[config.mk]
export PLATFORM = asap7
export DESIGN_NAME = clock_divider
export DESIGN_NICKNAME = d
export VERILOG_FILES = /design/src/rtl/clock_divider.sv
export SDC_FILE = /design/constraint.sdc
export NUM_CORES = 1
export LEC_CHECK = 0
export BUFFER_PORTS_ARGS = -buffer_cell BUFx2_ASAP7_75t_R
export CAP_MARGIN = 20
export CORE_UTILIZATION = 35
export CORNER = BC
export DETAILED_ROUTE_END_ITERATION = 10
export PLACE_DENSITY_LB_ADDON = 0.3
export SYNTH_ARGS = -nofsm -noshare
export SYNTH_HDL_FRONTEND = slang
export SYNTH_SLANG_ARGS = --single-unit
[constraint.sdc]
# times in ps, capacitances in fF
create_clock -name clk -period 765 [get_ports clk]
set_clock_uncertainty 15 [all_clocks]
set_input_delay 153 -clock clk [delete_from_list [all_inputs] [get_ports clk]]
set_output_delay 153 -clock clk [all_outputs]
set_load 1 [all_outputs]
[src/rtl/clock_divider.sv]
// Free-running binary clock divider with a selectable tap, tap rising-edge
// detector and a programmable terminal-count divider producing a tick and a 50% clock.
module clock_divider #(
    parameter int               WIDTH    = 32,
    parameter logic [WIDTH-1:0] DIV_INIT = '0
) (
    input  logic             clk,
    input  logic             rst_n,
    input  logic             en,
    input  logic             clr,
    input  logic             div_load,
    input  logic [WIDTH-1:0] div_val,
    input  logic [4:0]       tap_sel,
    output logic [WIDTH-1:0] clk_div,
    output logic             tap_out,
    output logic             tap_rise,
    output logic             div_tick,
    output logic             div_clk
);

    logic [WIDTH-1:0] div_reg;
    logic [WIDTH-1:0] div_cnt;
    logic             div_term;
    logic             tap_prev;
    logic [4:0]       sel_prev;

    always_ff @(posedge clk or negedge rst_n) begin
        if (!rst_n) begin
            clk_div <= '0;
        end else if (clr) begin
            clk_div <= '0;
        end else if (en) begin
            clk_div <= clk_div + WIDTH'(1);
        end
    end

    assign div_term = (div_cnt == div_reg);

    // A load restarts the divide phase but leaves div_clk where it was.
    always_ff @(posedge clk or negedge rst_n) begin
        if (!rst_n) begin
            div_reg  <= DIV_INIT;
            div_cnt  <= '0;
            div_tick <= 1'b0;
            div_clk  <= 1'b0;
        end else begin
            if (div_load) begin
                div_reg <= div_val;
            end
            if (clr) begin
                div_cnt  <= '0;
                div_tick <= 1'b0;
                div_clk  <= 1'b0;
            end else if (div_load) begin
                div_cnt  <= '0;
                div_tick <= 1'b0;
            end else if (en) begin
                if (div_term) begin
                    div_cnt  <= '0;
                    div_tick <= 1'b1;
                    div_clk  <= ~div_clk;
                end else begin
                    div_cnt  <= div_cnt + WIDTH'(1);
                    div_tick <= 1'b0;
                end
            end else begin
                div_tick <= 1'b0;
            end
        end
    end

    // Selects out of range of the counter read as a constant 0.
    always_comb begin
        tap_out = 1'b0;
        for (int i = 0; i < WIDTH; i++) begin
            if (int'(tap_sel) == i) begin
                tap_out = clk_div[i];
            end
        end
    end

    always_ff @(posedge clk or negedge rst_n) begin
        if (!rst_n) begin
            tap_prev <= 1'b0;
            sel_prev <= '0;
        end else begin
            tap_prev <= tap_out;
            sel_prev <= tap_sel;
        end
    end

    assign tap_rise = tap_out & ~tap_prev & (sel_prev == tap_sel);

endmodule

== After elaboration in Yosys (flattened, before gate mapping) ==
Cells that the tools add are included.

* RAM bits: 0
* Register bits: 104
* Bits in latches: 0
* Logic and storage cells: 98
* Bits in read-only memories: 0
* Memories: 0
* Output and inout port bits: 36

* Reduce and logical (&&, ||, !) cells: 5
* Muxes and demuxes: 46
* Divide/modulo/power cells: 0
* Shift operators: 0
* Multiply operators: 0
* Order comparisons: 0
* $add $sub $neg: 2
* Equal/unequal tests: 34
* Bitwise gates (word level): 4

{| class="wikitable"
|+ Operators with widths
! kind !! count
|-
| $mux 32 || 6
|-
| $eq 5x5->1 const B || 16
|-
| $add 32x1->32 const B || 2
|-
| $eq 5x4->1 const B || 8
|-
| $mux 1 || 40
|-
| $eq 32x32->1 || 1
|-
| $eq 5x3->1 const B || 4
|-
| $eq 5x2->1 const B || 2
|-
| $eq 5x1->1 const B || 1
|-
| $eq 5x5->1 || 1
|-
| $logic_not 5->1 || 1
|-
| $reduce_bool 2->1 || 2
|-
| $reduce_and 3->1 || 1
|-
| $reduce_bool 3->1 || 1
|-
| $and 1x1->1 || 2
|-
| $ne 2x2->1 const B || 1
|-
| $not 1->1 || 2
|}

== Depth between registers and ports, before layout ==
Gate-level depths: netlist (run 1).

* Depth in word-level cells: 35
* Mapped depth: 10
* Depth with buffers taken out: 7

== Worst setup path before layout (run 1) ==
OpenSTA, ideal clock, no wires.

* Path type: in2out
* Start: input tap_sel[0]
* End: output tap_rise
* Data required time: 597.0 ps
* Stages: 9
* Path slack: 266.0 ps
* Buffers on the path: 3
* Arrival: 331.0 ps
* Cells stage by stage: BUFx2 > BUFx2 > AND3x1 > AO32x1 > OR5x1 > OR3x1 > AO32x1 > BUFx2 > AND4x1

* Longest elaborated chain between the ends: 35

{| class="wikitable"
|+ Ends and longest elaborated chain
! what !! RTL line !! source
|-
| start: declaration || 13 || <nowiki>input logic [4:0] tap_sel,</nowiki>
|-
| $logic_not 5->1 || 76 || <nowiki>if (int'(tap_sel) == i) begin</nowiki>
|-
| $mux 1 (31 in a row) || 76 ||
|-
| $mux 1 * || 76 ||
|-
| named net tap_out || 15 || <nowiki>output logic tap_out,</nowiki>
|-
| $and 1x1->1 * (2 in a row) || 92 || <nowiki>assign tap_rise = tap_out & ~tap_prev & (sel_prev == tap_sel);</nowiki>
|-
| end: declaration || 16 || <nowiki>output logic tap_rise,</nowiki>
|}

The timed path passes the listed nets; every way through them passes the cells marked *.

== Worst setup path after layout (run 1) ==
* Start: input tap_sel[0]
* End: output tap_rise

* Longest elaborated chain between the ends: 35

{| class="wikitable"
|+ Ends and longest elaborated chain
! what !! RTL line
|-
| $logic_not 5->1 || 76
|-
| $mux 1 (32 in a row) || 76
|-
| $and 1x1->1 || 92
|-
| $and 1x1->1 * || 92
|}

Every way passes the cells marked *; elsewhere a longest branch is shown, timed or not.

==> results of run 1 <==
==> per-layer routing <==
metal / global-route usage [%] / vias up / part of all wire [%]
M1: - / 2179 / -
M2: 15.7 / 3227 / 41
M3: 13.0 / 268 / 49
M4: 2.44 / 25 / 8.6
M5: 1.17 / 0 / 1.6
M6: 0 / 0 / 0
M7: 0 / - / 0
==> kinds of logic after synthesis <==
group / share of synthesized area, %
XOR/XNOR: 8.38
AO/OA/AOI/OAI: 12.2
other: 0.0517
AND/OR/NAND/NOR: 26.7
flip-flops: 46.6
buffers and inverters: 6.08
==> through the flow <==
stage	power (uW)	util, %
after global placement	200	40.1
after detailed placement	200	40.1
final	314	40.9
after global routing	325	40.9
after floorplan	187	-
after CTS	316	40.9
==> worst register-to-register path: cells and delay by family (launching register included) <==
family / cells / stage delay, ps
flops: 1 / 58
simple gates: 4 / 177
xor+xnor: 1 / 28
compound gates: 1 / 71
==> final cells by class <==
| class | count | area [sq um] | area share (%) |
|---|---|---|---|
| Multi-Input combinational cell | 380 | 40.0 | 41.0 |
| Sequential cell | 104 | 39.4 | 40.4 |
| Tie cell | 104 | 4.55 | 4.67 |
| Clock inverter | 4 | 0.306 | 0.314 |
| Inverter | 63 | 2.76 | 2.83 |
| Clock buffer | 12 | 1.46 | 1.50 |
| Tap cell | 114 | 3.32 | 3.41 |
| Timing Repair Buffer | 78 | 5.70 | 5.85 |
==> report_power, final <==
part / leakage, uW / total [uW] / switching, uW / internal [uW]
registers: 0.0110 / 143 / 6.03 / 136
logic: 0.0343 / 52.8 / 28.6 / 24.2
clock network: 0.00140 / 119 / 68.1 / 50.4
==> cells in the mapped netlist (3+ instances only) <==
cell type	number	area, sq um
OR3x1	29	2.54
AND3x1	44	3.85
OR4x2	5	0.583
NOR2x1	25	2.19
AO22x1	6	0.787
XOR2x2	23	3.69
OR4x1	19	1.94
AO21x1	38	3.32
BUFx2	24	1.75
XNOR2x2	19	3.05
OA21x2	13	1.33
OR5x1	16	1.87
INVx1	63	2.76
BUFx6f	3	0.437
AND2x2	36	3.15
AOI21x1	3	0.350
DFFASRHQNx1	104	39.4
NAND2x1	38	3.32
OR2x2	13	1.14
AO32x1	4	0.467
OAI22x1	5	0.729
OR3x4	4	0.525
OA211x2	11	1.28
OAI21x1	12	1.40
==> final timing paths <==
path / to / slack (ps)
worst min register to register: div_clk$_DFFE_PN0P_ / 35
worst max register to register: div_cnt[24]$_DFFE_PN0P_ / 410
min in group asynchronous: clk_div[18]$_DFFE_PN0P_ / 122
max in group asynchronous: div_cnt[9]$_DFFE_PN0P_ / 489
worst min-delay path: div_clk$_DFFE_PN0P_ / 35
worst max-delay path: tap_rise / 227
==> impl_results.md, run 1 <==
* Overall routing resource usage at approximately 6.6%
* Synth warn at 1
* P_leak at roughly 0.047 uW
* Area growth syn-to-layout at 15.3%
* Final Max Slew Viols at 0
* Post-DRT Antenna Nets at 0
* Initial core utilization at 35.5%
* Most frequent cells in the layout: DFFASRHQNx1, TIEHIx1, BUFx2
* Total Routed Length at 1640 um
* CP top delay family: compound AO/OA/AOI/OAI gates
* Post-CTS Resized at 0
* Cells along the critical path: BUFx2 -> INVx1 -> OA211x2 -> OR2x2 -> AO32x1 -> AO21x1 -> AO32x1 -> AND4x1 -> BUFx2
* Number of global-route vias before repair at 5178
* Top FF cell, synth: DFFASRHQNx1
* Chip height at ~18 um
* Max clock buf depth at 2
* CP Max Fanout at 27
* CTS sink count at ~100
* Final hold violation count at 0
* Total Negative Setup Slacks at 0 ps
* Gr ovfl total at 0
* Relative slew slack at 29.1%
* M2 WL at between 600 and 700 um
* Worst-Margin Slew at 227 ps
* CP Data Required Time at 597 ps
* Critical path type: in -> out
* Fmax at 1860 MHz
* Final Critical Period at 538 ps
* Final Cycle Share at 70.3%
* Critical path depth at 9
* Vias post-DR at 5699
* Syn_area_per_cell at 0.147 sq um
* Post-synthesis cell count at between 500 and 600
* Largest net degree at the start of global routing at 66
* Worst hold slack at 34.5 ps
* R2r startpoint: div_cnt[5]$_DFFE_PN0P_
* Status: completed
* Nets at 782
* M4 routed WL at 141 um
* Synth Register Bits at between 100 and 150
* Post-CTS Setup Inserts at 0
* Endpoints failing setup at 0
* CP Data Arrival Time at 370 ps
* Port Buffers at 77
* Mapped cell area at 84.6 sq um
* DR iter-0 viols at between 100 and 150
* CTS tree: done
* DP Worst Slack at 231 ps
* Final setup margin at between 200 and 250 ps
* Site row count at 57
* CP Launch Type: input pin
* Pre-antenna DRT Iters at 2
* DRC at 0
* Hold path cells at 3
* Routability cong. at 0.552
* Synth cell types at 40
* Worst ir drop on vdd at around 1200 uV
* Max-Cap Viols at 0
* Buf/Inv on CP at 3
* Share of cells above drive strength 1 at 30.5%
* DR WL/cell at 1.91 um
* Clk pin slew, worst setup/hold paths at 22 ps
* Synth async-reset ratio at 100%
* CTS Buf Count at 9
* Core Area at 239 sq um
* R2R depth at 6
* DP Area at 95.7 sq um
* Unrepaired setup endpoints after global routing: false
* Die X at 17.5 um
* Hold-fix buffers at CTS at 0
* Avg Vias per Cell at 6.63
* Final Non-Filler Cells at 859
* Design area at 97.5 sq um
* Global-route wire length before repair at between 2000 and 3000 um
* M3 routed WL at 800 um
* # fillers at 1250
* Worst min path class: reg -> reg
* Die Area at 308 sq um
* Setup crit end kind: primary output
* Worst-Skew Late Latency at 50 ps
* Slowest Stage Delay on Critical Path at 38 ps
* Placed insts at 843
* Antenna diode count at 0
* Critical Path Source: tap_sel[0]
* H-Tree Depth at 3
* Pwr dens at 3220 nW/um^2
* I/O pin total at about 80
* Clock tree root buffer cell: BUFx4
* Dpl hpwl at 1240 um
* Critical path's slowest cell: BUFx2
* Sequential-to-total area share from yosys stat at ~47%
* Hold Path Origin: div_clk$_DFFE_PN0P_
(Power assumes the default switching activity.)
==> inputs of run 2 (changes only) <==
==> constraint.sdc (replaced) <==
# times in ps, capacitances in fF
create_clock -name clk -period 530 [get_ports clk]
set_clock_uncertainty 15 [all_clocks]
set_input_delay 106 -clock clk [delete_from_list [all_inputs] [get_ports clk]]
set_output_delay 106 -clock clk [all_outputs]
set_load 1 [all_outputs]
==> run 2 against run 1 <==
Net effect:
- register-to-register slack lost 230 ps
- power grew 42%
- die area is the same
- combinational power grew 46%
- hold slack gained 0.34 ps
- non-clock buffer count grew 4
- via count grew 0.35%
- clock power grew 38%
- routed wire length grew 1.3%
- cell count grew 0.47%
- largest cell class unchanged
==> impl_results.md, run 2 (synthesis results as in run 1) <==
* Overall routing resource usage at 6.69% (+0.11 points)
* Hold worst-path end: div_clk$_DFFE_PN0P_
* Area of the multi-input gates at 40.0 sq um (unchanged)
* Relative slew slack at 31.0% (+1.9 points)
* Most frequent cells in the layout: DFFASRHQNx1, TIEHIx1, BUFx2
* Area growth syn-to-layout at 15.6%
* R2R depth at 7 (+1)
* Status: completed
* Core Area at 239 sq um (unchanged)
* Die X at 17.5 um (unchanged)
* Endpoints failing setup at 0 (unchanged)
* Final Cycle Share at 83.6%
* Hold path cells at 3 (unchanged)
* DRC at 0 (unchanged)
* I/O pin total at 78 (unchanged)
* CP Data Required Time at 409 ps (-188 ps)
* Final Power at 447 uW (+42%)
* CP Max Fanout at 27 (unchanged)
* # fillers at 1190 (-4.8%)
* Clock tree root buffer cell: BUFx4
* Largest net degree at the start of global routing at 105 (+59%)
* Antenna diode count at 0 (unchanged)
* Chip height at 17.5 um (unchanged)
* Worst ir drop on vdd at 1410 uV (+16%)
* H-Tree Depth at 3 (unchanged)
* Gr ovfl total at 0 (unchanged)
* Pre-antenna DRT Iters at 4 (+2)
* Nets at 786 (+0.51%)
* P_leak at 0.0469 uW (+0.45%)
* Port Buffers at 77 (unchanged)
* Critical path type: in -> out
* Clk pin slew, worst setup/hold paths at 22 ps (about the same)
* Setup crit end kind: primary output
* Final Max Slew Viols at 0 (unchanged)
* Worst-Skew Late Latency at 50 ps (about the same)
* Avg Vias per Cell at 6.63 (-0.11%)
* Max clock buf depth at 2 (unchanged)
* Post-CTS Setup Inserts at 0 (unchanged)
* CTS Buf Count at 9 (unchanged)
* CP Launch Type: input pin
* Worst min path class: reg -> reg
* Post-CTS Resized at 0 (unchanged)
* Post-DRT Antenna Nets at 0 (unchanged)
* Fmax at 2260 MHz
* CP Data Arrival Time at 322 ps (-48 ps)
* Routability cong. at 0.542 (-1.8%)
* DR WL/cell at 1.92 um (+0.81%)
* Die Area at 308 sq um (unchanged)
* Max-Cap Viols at 0 (unchanged)
* Number of global-route vias before repair at 5259 (+1.6%)
* Final Critical Period at 443 ps
* Hold-fix buffers at CTS at 0 (unchanged)
* Vias post-DR at 5719 (+0.35%)
* Worst-Margin Slew at 221 ps (-6.06 ps)
* R2r startpoint: div_cnt[0]$_DFFE_PN0P_
* Total Negative Setup Slacks at 0 ps (unchanged)
* Share of cells above drive strength 1 at 30.8% (+0.37 points)
* Total Routed Length at 1660 um (+1.3%)
* DR iter-0 viols at 116 (+9.4%)
* Hold Path Origin: div_clk$_DFFE_PN0P_
* Global-route wire length before repair at 2640 um (+1.6%)
* Pwr dens at 4570 nW/um^2 (+42%)
* Unrepaired setup endpoints after global routing: false
* R2r endpoint: div_cnt[27]$_DFFE_PN0P_
* R2R Setup Slk at 183 ps (-227 ps)
* Dpl hpwl at 1220 um (-1.2%)
* Initial core utilization at 35.5% (unchanged)
* Final hold violation count at 0 (unchanged)
* Site row count at 57 (unchanged)
* CTS sink count at 104 (unchanged)
* Reg area at 39.4 sq um (unchanged)
* CTS tree: done
[run 2: cell types whose count changed in the layout (fill, tap and decap cells not counted), sizes merged]
cell and delta:
BUF +4
[run 2: final cells by class]
| cell class | count | area share, % |
|---|---|---|
| Multi-Input combinational cell | 380 | 40.9 |
| Sequential cell | 104 | 40.3 |
| Inverter | 63 | 2.82 |
| Timing Repair Buffer | 82 | 6.25 |
| Tap cell | 114 | 3.40 |
| Clock inverter | 4 | 0.343 |
| Tie cell | 104 | 4.65 |
| Clock buffer | 12 | 1.37 |
[run 2: layer usage]
layer / share of wire [%] / routed length [um] / global-route usage (%)
M7: 0 / 0 / 0
M6: 0 / 0 / 0
M5: 2.0 / 33 / 1.49
M4: 8.4 / 139 / 2.17
M3: 48 / 803 / 13.0
M2: 41 / 682 / 16.2
[run 2: worst max-delay path: stages]
cell	delay, ps
BUFx2	39
INVx1	31
OA211x2	36
OR2x2	16
AO32x1	21
AO21x1	16
AO32x1	25
AND4x1	13
BUFx2	13
[run 2: worst max path at each step]
stage                    start  endpoint  slack [ps]  depth (start not counted)
floorplan           tap_sel[0]  tap_rise         125                          9
global route        tap_sel[0]  tap_rise          79                          9
detailed placement  tap_sel[0]  tap_rise          89                          9
finish              tap_sel[0]  tap_rise          87                          9
CTS                 tap_sel[0]  tap_rise          89                          9
global placement    tap_sel[0]  tap_rise          89                          9
[run 2: where the power goes]
part / leakage (uW) / internal, uW / total [uW] / switching (uW)
combinational: 0.0347 / 35.6 / 77.1 / 41.4
clock: 0.00128 / 64.7 / 164 / 99.6
sequential: 0.0110 / 197 / 206 / 8.70
[run 2: stage by stage]
| stage | setup slack, ps | cell area, sq um | hold WS, ps | instances | utilization (%) |
|---|---|---|---|---|---|
| floorplan | 125 | 89.1 | 32.8 | 680 | - |
| global placement | 88.7 | 96.1 | 33.4 | 847 | 40.3 |
| detailed placement | 89.3 | 96.1 | 34.5 | 847 | 40.3 |
| CTS | 88.8 | 97.8 | 34.7 | 863 | 41.0 |
| global route | 79.4 | 97.8 | 37.7 | 863 | 41.0 |
| finish | 87.0 | 97.8 | 34.8 | 863 | 41.0 |
==> inputs of run 3 (changes only) <==
--- a/config.mk
+++ b/config.mk
@@ -5,6 +5,7 @@
 export SDC_FILE = /design/constraint.sdc
 export NUM_CORES = 1
 export LEC_CHECK = 0
+export ABC_AREA = 1
 export BUFFER_PORTS_ARGS = -buffer_cell BUFx2_ASAP7_75t_R
 export CAP_MARGIN = 20
 export CORE_UTILIZATION = 35
==> constraint.sdc (replaced) <==
# times in ps, capacitances in fF
create_clock -name clk -period 430 [get_ports clk]
set_clock_uncertainty 15 [all_clocks]
set_input_delay 86 -clock clk [delete_from_list [all_inputs] [get_ports clk]]
set_output_delay 86 -clock clk [all_outputs]
set_load 1 [all_outputs]
==> run 3 against run 2 <==
Net effect:
- critical path depth grew 3
- routed wire length rose by 28%
- core utilization barely moved
- sequential share of layout area fell by 5.3 points
- die area rose by 14%
- first-iteration DRC count increased by 72%
- critical path type unchanged
- largest power group unchanged
- highest routed layer unchanged
==> impl_results.md, run 3 <==
* CP Launch Type: input pin
* Site row count at 61 (+7.0%)
* Logic pwr share at 21.3% (+4.1 points)
* R2r startpoint: div_cnt[7]$_DFFE_PN0P_
* Worst-Margin Slew at 172 ps (-48.5 ps)
* Pwr dens at 5320 nW/um^2 (+16%)
* R2r endpoint: div_cnt[13]$_DFFE_PN0P_
* Share of the synthesized area in the top cell type at 40.2% (-6.4 points)
* Worst min path class: in -> reg
* Worst ir drop on vdd at 2100 uV (+49%)
* Synth cell types at 35 (-13%)
* H-Tree Depth at 3 (unchanged)
* Nets at 950 (+21%)
* Clk pin slew, worst setup/hold paths at 25 ps (+4 ps)
* Final hold violation count at 0 (unchanged)
* Global-route wire length before repair at 3360 um (+27%)
* Chip height at 18.7 um (+6.8%)
* Worst-Skew Late Latency at 53 ps (+3 ps)
* Dpl hpwl at 1640 um (+34%)
* Most frequent cells in the layout: DFFASRHQNx1, TIEHIx1, INVx1
* CTS tree: done
* CTS sink count at 104 (unchanged)
* Clock tree root buffer cell: BUFx4
* Relative slew slack at 46.2% (+15 points)
* Biggest area consumer among synthesized cells: DFFASRHQNx1
* Avg Vias per Cell at 6.85 (+3.4%)
* Clock power share at 34.4% (-2.3 points)
* Area growth syn-to-layout at 15.0%
* Antenna diode count at 0 (unchanged)
* P_leak at 0.0530 uW (+13%)
* DR WL/cell at 2.05 um (+6.8%)
* Port Buffers at 77 (unchanged)
* Top post-synthesis cells by area: DFFASRHQNx1, NOR2x1, NAND2x1
* Synth async-reset ratio at 100% (unchanged)
* Pre-antenna DRT Iters at 3 (-1)
* Total Negative Setup Slacks at 0 ps (unchanged)
* Vias post-DR at 7089 (+24%)
* Syn_area_per_cell at 0.133 sq um (-9.1%)
* Post-synthesis cell count at 735 (+27%)
* Gr ovfl total at 0 (unchanged)
* Unrepaired setup endpoints after global routing: false
* # fillers at 1405 (+18%)
* Final Cycle Share at 87.7%
* Die Area at 351 sq um (+14%)
* Synth warn at 1 (unchanged)
* Most frequent cells after synthesis: DFFASRHQNx1, INVx1, NOR2x1, NAND2x1, AO21x1
* Finished Core Util at 41.0% (about the same)
* Share of cells above drive strength 1 at 20.9% (-9.9 points)
* Hold-fix buffers at CTS at 0 (unchanged)
* Setup crit end kind: primary output
* CP Data Arrival Time at 276 ps (-46 ps)
* Endpoints failing setup at 0 (unchanged)
* Synth Register Bits at 104 (unchanged)
* R2R depth at 9 (+2)
* Post-CTS Resized at 0 (unchanged)
* CP Max Fanout at 11 (-59%)
* Sequential-to-total area share from yosys stat at 40.2% (-6.4 points)
* Die X at 18.7 um (+6.8%)
* R2R Setup Slk at 135 ps (-48 ps)
* DR iter-0 viols at 200 (+72%)
* Post-CTS Setup Inserts at 0 (unchanged)
* Fmax at 2650 MHz
* Routability cong. at 0.585 (+7.9%)
* Sequential share of power at 44.3% (-1.7 points)
* Status: completed
* Critical Path Source: tap_sel[2]
* DRC at 0 (unchanged)
* Max-Cap Viols at 0 (unchanged)
* Post-DRT Antenna Nets at 0 (unchanged)
* Top FF cell, synth: DFFASRHQNx1
* Int Pwr at 370 uW (+24%)
* I/O pin total at 78 (unchanged)
* Initial core utilization at 35.7% (+0.19 points)
* CP Data Required Time at 329 ps (-80 ps)
* Sw frac at 38.3% (+4.8 points)
* Critical path type: in -> out
* Number of global-route vias before repair at 6432 (+22%)
* CTS Buf Count at 9 (unchanged)
* Max clock buf depth at 2 (unchanged)
* Final Critical Period at about 380 ps
* Largest net degree at the start of global routing at 51 (-51%)
* Worst setup path endpoint: tap_out
* Final Max Slew Viols at 0 (unchanged)
* Core Area at 275 sq um (+15%)
* Overall routing resource usage at 7.56% (+0.87 points)
* Mapped cell area at 98.0 sq um (+16%)
* Total Routed Length at 2120 um (+28%)
* Switching Power at 230 uW (+53%)
* Hold path cells at 1 (-2)
* Top-count cell post-synth: DFFASRHQNx1
run 3: changes by cell type after synthesis, moves of 14 or more:
cell / delta
NOR2x1: +65
INVx1: +36
NAND2x1: +31
OR3x1: -27
AO21x1: +23
OAI21x1: +19
AOI21x1: +17
AND3x1: +14
run 3: power groups by stage:
| stage | Clock, uW | Sequential [uW] | Combinational (uW) |
|---|---|---|---|
| after floorplan | 0 | 270 | 102 |
| after CTS | 212 | 266 | 128 |
| after detailed placement | 0 | 273 | 127 |
| after global placement | 0 | 273 | 127 |
| final | 206 | 266 | 128 |
| after global routing | 220 | 267 | 135 |
run 3: worst min-delay path by stage:
stage,from,endpoint,slack (ps)
final,tap_sel[1],sel_prev[1]$_DFF_PN0_,23
after global routing,tap_sel[1],sel_prev[1]$_DFF_PN0_,20
after CTS,tap_sel[1],sel_prev[1]$_DFF_PN0_,20
after detailed placement,clk_div[16]$_DFFE_PN0P_,clk_div[16]$_DFFE_PN0P_,25
after global placement,clk_div[16]$_DFFE_PN0P_,clk_div[16]$_DFFE_PN0P_,24
after floorplan,clk_div[16]$_DFFE_PN0P_,clk_div[16]$_DFFE_PN0P_,23
run 3: logic make-up after synthesis:
group | synth area share [%]
other | 0.0446
flip-flops | 40.2
AO/OA/AOI/OAI | 15.8
AND/OR/NAND/NOR | 31.7
buffers and inverters | 6.64
XOR/XNOR | 5.57
run 3: cell type report:
| class | instances | area, sq um | area share (%) |
|---|---|---|---|
| clock buffers | 9 | 0.919 | 0.815 |
| clock inverters | 7 | 1.37 | 1.22 |
| inverters | 105 | 4.68 | 4.15 |
| multi-input cells | 501 | 52.0 | 46.1 |
| flip-flops and latches | 104 | 39.4 | 35.0 |
| well taps | 122 | 3.56 | 3.16 |
| tie cells | 104 | 4.55 | 4.04 |
| repair buffers | 83 | 6.20 | 5.50 |
run 3: routing by layer:
layer  share of wire [%]  GRT usage (%)  routed length, um  vias up
M1                     -              -                  -     2673
M2                    41           18.4                881     4000
M3                    49           15.2               1040      369
M4                   7.5           1.76                160       47
M5                   2.1           1.50                 44        0
M6                     0              0                  0        0
M7                     0              0                  0        -
run 3: critical path, cell delays in order:
cell and delay, ps:
BUFx2 21, INVx1 21, NOR2x1 21, AND2x2 25
OR3x1 23, OAI21x1 11, AOI21x1 8, OAI21x1 10
AOI21x1 8, OAI21x1 13, NAND2x1 10, BUFx2 15
run 3: per-stage QoR:
step                      cell area [sq um]  power [uW]  setup WS, ps  hold WS (ps)  instances
final                                   113         599          52.7          23.4       1035
after global routing                    113         622          43.7          20.0       1035
after CTS                               113         606          55.0          20.4       1035
after detailed placement                110         401          55.3          24.8       1019
after global placement                  110         400          58.4          24.5       1019
after floorplan                         102         371          83.2          23.0        838
